--- src/rtl/demux8_pkg.sv ---
// demux8_pkg -- shared constants and types for the 8-way dispatcher.
//   NUM_OUT : number of downstream sinks
//   SEL_W   : width of the demux select / round-robin pointer
//   CNT_W   : width of the optional dispatch counter
//   state_t : payload buffer FSM state (EMPTY = buffer invalid, FULL = valid)
package demux8_pkg;

    localparam int NUM_OUT = 8;
    localparam int SEL_W   = 3;
    localparam int CNT_W   = 16;

    typedef enum logic {
        EMPTY = 1'b0,
        FULL  = 1'b1
    } state_t;

endpackage

--- src/rtl/rr_pick8.sv ---
// rr_pick8 -- combinational round-robin search over 8 requesters.
// Scans ptr_i, ptr_i+1, ... ptr_i+7 (mod 8) and returns the first index
// whose request bit is set.
//   req_i   [7:0] : request vector (one bit per sink)
//   ptr_i   [2:0] : highest-priority index
//   grant_o [2:0] : winning index (0 when any_o=0)
//   any_o         : at least one request is set
module rr_pick8
    import demux8_pkg::*;
(
    input  logic [NUM_OUT-1:0] req_i,
    input  logic [SEL_W-1:0]   ptr_i,
    output logic [SEL_W-1:0]   grant_o,
    output logic               any_o
);

    logic [SEL_W-1:0] idx;

    always_comb begin
        grant_o = '0;
        any_o   = 1'b0;
        idx     = '0;
        for (int k = 0; k < NUM_OUT; k++) begin
            // Index arithmetic wraps naturally in SEL_W bits.
            idx = ptr_i + SEL_W'(k);
            if (!any_o && req_i[idx]) begin
                grant_o = idx;
                any_o   = 1'b1;
            end
        end
    end

endmodule

--- src/rtl/demux8_dispatcher.sv ---
// demux8_dispatcher -- single-buffer dispatcher from one upstream stream to
// eight sinks, choosing the sink by round-robin among the ready ones.
//
// Handshake: a transfer happens on a rising clk edge where valid and ready
// are both high. The upstream side uses in_valid/in_ready. The downstream
// side is offer-on-ready: out_valid is one-hot only at a sink whose
// out_ready is already high, so any non-zero out_valid is a transfer that
// cycle. in_ready combinationally depends on out_ready so a new word can
// replace a word being dispatched in the same cycle (1 word/cycle).
//
// Ports:
//   clk                 : clock, rising edge
//   reset               : asynchronous, active-high
//   in_valid / in_ready : upstream handshake
//   in_data [DATA_W]    : upstream payload
//   out_valid[8]        : one-hot target sink (0 = no offer)
//   out_ready[8]        : per-sink accept
//   out_data [DATA_W]   : buffered payload, common to all sinks
//   sel[3]              : demux select {s2,s1,s0}; target index when
//                         dispatching, otherwise the round-robin pointer
//   dispatch_cnt[16]    : only when DEMUX8_DISPATCH_CNT_EN is defined;
//                         wrapping count of downstream transfers
//
// Build option: define DEMUX8_DISPATCH_CNT_EN to add dispatch_cnt.
module demux8_dispatcher
    import demux8_pkg::*;
#(
    parameter int DATA_W = 8
) (
    input  logic               clk,
    input  logic               reset,
    input  logic               in_valid,
    output logic               in_ready,
    input  logic [DATA_W-1:0]  in_data,
    output logic [NUM_OUT-1:0] out_valid,
    input  logic [NUM_OUT-1:0] out_ready,
    output logic [DATA_W-1:0]  out_data,
`ifdef DEMUX8_DISPATCH_CNT_EN
    output logic [CNT_W-1:0]   dispatch_cnt,
`endif
    output logic [SEL_W-1:0]   sel
);

    state_t            state_q, state_d;
    logic [SEL_W-1:0]  ptr_q, ptr_d;
    logic [DATA_W-1:0] buf_q, buf_d;

    logic [SEL_W-1:0]  grant;
    logic              any_rdy;
    logic              dn_xfer;
    logic              up_xfer;

    rr_pick8 u_pick (
        .req_i   (out_ready),
        .ptr_i   (ptr_q),
        .grant_o (grant),
        .any_o   (any_rdy)
    );

    always_ff @(posedge clk or posedge reset) begin
        if (reset) begin
            state_q <= EMPTY;
            ptr_q   <= '0;
            buf_q   <= '0;
        end else begin
            state_q <= state_d;
            ptr_q   <= ptr_d;
            buf_q   <= buf_d;
        end
    end

    always_comb begin
        dn_xfer   = 1'b0;
        in_ready  = 1'b0;
        up_xfer   = 1'b0;
        out_valid = '0;
        sel       = ptr_q;
        state_d   = state_q;
        ptr_d     = ptr_q;
        buf_d     = buf_q;

        dn_xfer = (state_q == FULL) && any_rdy && !reset;
        // Gated by reset so nothing is accepted while reset is held.
        in_ready = !reset && ((state_q == EMPTY) || dn_xfer);
        up_xfer  = in_valid && in_ready;

        if (dn_xfer) begin
            out_valid = NUM_OUT'(1) << grant;
            sel       = grant;
            ptr_d     = grant + SEL_W'(1);
        end

        if (up_xfer) begin
            buf_d   = in_data;
            state_d = FULL;
        end else if (dn_xfer) begin
            state_d = EMPTY;
        end
    end

    assign out_data = buf_q;

`ifdef DEMUX8_DISPATCH_CNT_EN
    logic [CNT_W-1:0] cnt_q, cnt_d;

    always_comb begin
        cnt_d = cnt_q;
        if (dn_xfer) begin
            cnt_d = cnt_q + CNT_W'(1);
        end
    end

    always_ff @(posedge clk or posedge reset) begin
        if (reset) begin
            cnt_q <= '0;
        end else begin
            cnt_q <= cnt_d;
        end
    end

    assign dispatch_cnt = cnt_q;
`endif

endmodule

--- config.mk ---
export PLATFORM = asap7
export DESIGN_NAME = demux8_dispatcher
export DESIGN_NICKNAME = d
export VERILOG_FILES = /design/src/rtl/demux8_pkg.sv /design/src/rtl/rr_pick8.sv /design/src/rtl/demux8_dispatcher.sv
export SDC_FILE = /design/constraint.sdc
export NUM_CORES = 1
export LEC_CHECK = 0
export ABC_AREA = 1
export BUFFER_PORTS_ARGS = -buffer_cell BUFx2_ASAP7_75t_R
export CAP_MARGIN = 20
export CORE_ASPECT_RATIO = 1.4
export CORE_MARGIN = 1
export CORE_UTILIZATION = 35
export CORNER = TC
export CTS_BUF_LIST = BUFx16f_ASAP7_75t_R
export DETAILED_ROUTE_END_ITERATION = 10
export GPL_TIMING_DRIVEN = 0
export PLACE_DENSITY = 0.65
export SYNTH_ARGS = -nofsm -noshare
export SYNTH_HDL_FRONTEND = slang
export SYNTH_SLANG_ARGS = --single-unit
--- constraint.sdc ---
# times in ps, capacitances in fF
create_clock -name clk -period 780 [get_ports clk]
set_input_delay 78 -clock clk [delete_from_list [all_inputs] [get_ports clk]]
set_output_delay 78 -clock clk [all_outputs]
set_load 1 [all_outputs]
Word level (Yosys, flattened, before mapping)

Cells that the tools add are included.

Logic and storage cells: 78
Output and inout bits: 20
Bits in registers: 12

Shift-type cells: 1
Reduce and logical (&&, ||, !) cells: 21
$lt $le $gt $ge: 8
Add/sub/neg operators: 8
Bitwise operators: 1
Muxes and demuxes: 36

Operators by type and width:

| kind                | number |
|---|---|
| $lt 3x4->1 const B  | 8 |
| $mux 3              | 9 |
| $bmux 1 s3          | 8 |
| $mux 1              | 18 |
| $add 3x3->3 const B | 4 |
| $logic_and 1x1->1   | 11 |
| $logic_not 1->1     | 8 |
| $mux 8              | 1 |
| $shl 1x3->8 const A | 1 |
| $add 3x1->3 const B | 2 |
| $add 3x2->3 const B | 2 |
| $reduce_bool 2->1   | 1 |
| $logic_or 1x1->1    | 1 |
| $not 1->1           | 1 |

Depth between registers and ports, before layout

Depth after elaboration: 30
Mapped depth: 16
Gate-level depth less buffers: 15

Modules after synthesis

From an unflattened synthesis, not the netlist that was laid out.

Cells, all modules: 245
Area total of the unflattened synthesis: 28.650 µm²

Modules (own cells, without submodules):

| module            | cells an instance | times used | area each (µm²) |
|---|---|---|---|
| rr_pick8          | 150               | 1          | 16.082 |
| demux8_dispatcher | 95                | 1          | 12.568 |

Least setup slack after synthesis

OpenSTA, ideal clock, no wires.

Path type: register -> output
From: register ptr_q[0]
To: output out_valid[3]
Slack: 318.9 ps
Arrival: 383.1 ps
Buffers on the path: 2
Data required time: 702.0 ps
Stages on the path, launching flop included: 17
Path through: DFFASRHQNx1 -> BUFx12f -> INVx5 -> BUFx6f -> NAND2x1 -> AOI21x1 -> OAI21x1 -> NAND2x1 -> NOR2x1 -> NAND3x2 -> NOR3x2 -> NAND2x1 -> AOI21x1 -> AOI21x1 -> INVx3 -> NAND3x1 -> INVx2

Cells in the longest elaborated chain, start to end: 27
Elaborated cells between the ends (all ways): 57

Ends and longest elaborated chain:

| item                                                 | RTL line                | RTL |
|---|---|---|
| start: declaration                                   | demux8_dispatcher.sv:45 | `logic [SEL_W-1:0] ptr_q, ptr_d;` |
| start signal: assignment                             | demux8_dispatcher.sv:67 | `ptr_q <= ptr_d;` |
| branches (longest 26 deep; another with $add 3x1->3) | -                       |  |
| $mux 8 *                                             | demux8_dispatcher.sv:87 | `if (dn_xfer) begin` |
| end: declaration                                     | demux8_dispatcher.sv:35 | `output logic [NUM_OUT-1:0] out_valid,` |

Mark *: on every way between the ends. The select of a mux whose other input is x is not followed.

Final worst setup path

Same ends and word-level chain as after synthesis.

==> metrics.csv <==
stage;metric;value;unit
worst_setup_path;slowest_stage;DFFASRHQNx1;
timing;worstMarginPinSlew;110;ps
finish;final_common_cell;AOI21x1;
synth;ys_ff_latch;12;
clocking;path_clk_slew;8;ps
synth;synth_cells;253;
die;fp.dieH;12.7;um
worst_setup_path;cp.arrival;469;ps
timing;post-route-period-util;0.701;
timing;final-setup-viol-count;0;
drt;vias;2218;
finish;drive_above_1_share;0.282;
global_routing;track_usage;0.0596;
worst_setup_path;required;702;ps
timing;layout_setup_ws;233;ps
global_routing;grt_max_degree;14;
drt;first_pass_iters;2;
timing;rsz0062_at_grt;no;
drt;drt_iter0_drc;12;
synth;yosysSeqAreaShare;0.159;
drt;ant_nets;0;
finish;finalNetCount;326;
worst_setup_path;rrSetupSlack;351;ps
die;coreArea;80.2;sq um
timing;holdWs;58.2;ps
worst_setup_path;worstSetupStartpointType;flop;
clocking;cts_setup_buffers;0;
worst_setup_path;cpPeakStageDelay;65;ps
worst_setup_path;cp_cell_sequence;BUFx12f > INVx5 > BUFx6f > NAND2x1 > AOI21x1 > OAI21x1 > NAND2x1 > NOR2x1 > NAND3x2 > NOR3x2 > NAND2x1 > AOI21x1 > AOI21x1 > INVx3 > NAND3x1 > INVx2 > BUFx2;
timing;skew;0.816;ps
worst_hold_path;hold_path_class;reg2reg;
synth;async_flop_share;1.00;
placed_design;place_ws;267;ps
synth;synth_ff_type;DFFASRHQNx1;
clocking;hold_buffers;0;
die;ioPinCount;39;
synth;synth_warnings;1;
global_routing;grt_overflow;0;
drt;vias_per_cell;5.79;
drt;wl_per_cell;1.51;um
synth;syn_area;28.7;sq um
clocking;post_cts_resized;0;
drt;routed_wl;577;um
finish;fill_cells;441;
die;initial_core_util;0.358;
clocking;h-tree-depth;1;
timing;finalHoldViolations;0;
run;drv_cap;0;
timing;slew_viol_final;0;
worst_setup_path;crit_buf_inv;6;
clocking;clock_path_buffers;2;
synth;yosys.cell_types.count;30;
global_routing;grt_pass1_wl;964;um
timing;fmax;1830;MHz
timing;period_minus_slack;547;ps
status;outcome;completed;
synth;syn_area_per_cell;0.113;sq um
worst_setup_path;end_kind;primary output;
finish;n_antenna_cell;0;
finish;final_cell_mix;AOI21x1 (40), NOR2x1 (39), BUFx2 (39);
finish;area_growth;22.6;%
worst_setup_path;path_class;reg2out;
clocking;cts_tree;done;
die;num_rows;39;
placed_design;placed_area;34.2;sq um
clocking;cts_made_buffers;3;
clocking;cts_root_buf;BUFx16f;
clocking;clock-sinks;12;
worst_setup_path;cp_max_fo;10;
die;die_x;9.65;um
finish;design_area;35.2;sq um
drt;drc;0;
placed_design;port_buffers;38;
placed_design;place_hpwl;479;um
placed_design;gp_congestion;0.570;
global_routing;grt_pass1_vias;2150;
worst_setup_path;crit_family;simple AND/OR/NAND/NOR gates;
timing;slew_headroom;0.655;
timing;setup-tns-final;0;ps
clocking;clkLatencyLatePin;34;ps
die;die_area;123;sq um
## area by class of cell
class / instances / area [sq um] / share of cell area
Timing Repair Buffer: 38 / 2.77 / 0.0787
Tap cell: 78 / 2.27 / 0.0646
Buffer: 8 / 1.30 / 0.0369
Inverter: 42 / 2.13 / 0.0605
Tie cell: 12 / 0.525 / 0.0149
Sequential cell: 12 / 4.55 / 0.129
Clock buffer: 3 / 0.962 / 0.0274
Multi-Input combinational cell: 190 / 20.7 / 0.588
## state kept, by name, indices dropped and copies added, names as in the netlist
signal,count
out_data,8
ptr_q,3
state_q,1
## metal layers
layer | GRT usage | vias up | wire (um)
M2 | 0.133 | 1216 | 217
M6 | 0 | 0 | 0
M7 | 0 | - | 0
M1 | - | 898 | -
M4 | 0.0144 | 15 | 37
M3 | 0.131 | 89 | 310
M5 | 0.00879 | 0 | 12
## cells by family after synthesis
group	Yosys count	share of synthesized area
simple gates	112	0.400
compound gates	73	0.292
flops	12	0.159
other cells	1	0.00152
xor+xnor	5	0.0279
buf+inv	50	0.119
## cells in the mapped netlist (2+ instances only)
| library cell | number | area, sq um |
|---|---|---|
| NOR3x1 | 9 | 1.44 |
| OR3x1 | 2 | 0.175 |
| INVx3 | 2 | 0.146 |
| INVx1 | 31 | 1.36 |
| AND2x2 | 8 | 0.700 |
| BUFx6f | 4 | 0.583 |
| NOR2x1 | 39 | 3.41 |
| NAND2x1 | 33 | 2.89 |
| AO21x1 | 5 | 0.437 |
| DFFASRHQNx1 | 12 | 4.55 |
| NOR2x2 | 4 | 0.583 |
| BUFx12f | 2 | 0.525 |
| NAND2x2 | 3 | 0.437 |
| INVx2 | 7 | 0.408 |
| OA21x2 | 3 | 0.306 |
| AND3x1 | 9 | 0.787 |
| XOR2x2 | 4 | 0.642 |
| NAND3x1 | 3 | 0.481 |
| AOI21x1 | 40 | 4.67 |
| OAI21x1 | 23 | 2.68 |
## through the flow
step | std cells | utilization
after global routing | 383 | 0.439
after detailed placement | 380 | 0.427
final | 383 | 0.439
after CTS | 383 | 0.439
after floorplan | 264 | -
after global placement | 380 | 0.427
## final timing paths
kind | from | endpoint | depth (start not counted)
worst min-delay path | out_data[5]$_DFFE_PP0P_ | out_data[5]$_DFFE_PP0P_ | 1
worst min register to register | out_data[5]$_DFFE_PP0P_ | out_data[5]$_DFFE_PP0P_ | 1
worst max register to register | ptr_q[0]$_DFFE_PP0P_ | ptr_q[1]$_DFFE_PP0P_ | 15
worst max-delay path | ptr_q[0]$_DFFE_PP0P_ | out_valid[3] | 17
min in group asynchronous | reset | out_data[3]$_DFFE_PP0P_ | 2
max in group asynchronous | reset | out_data[5]$_DFFE_PP0P_ | 2
Power is left out: the tool's default activity adds up to more than one toggle a clock period on the data nets, which glitch-free logic cannot reach.
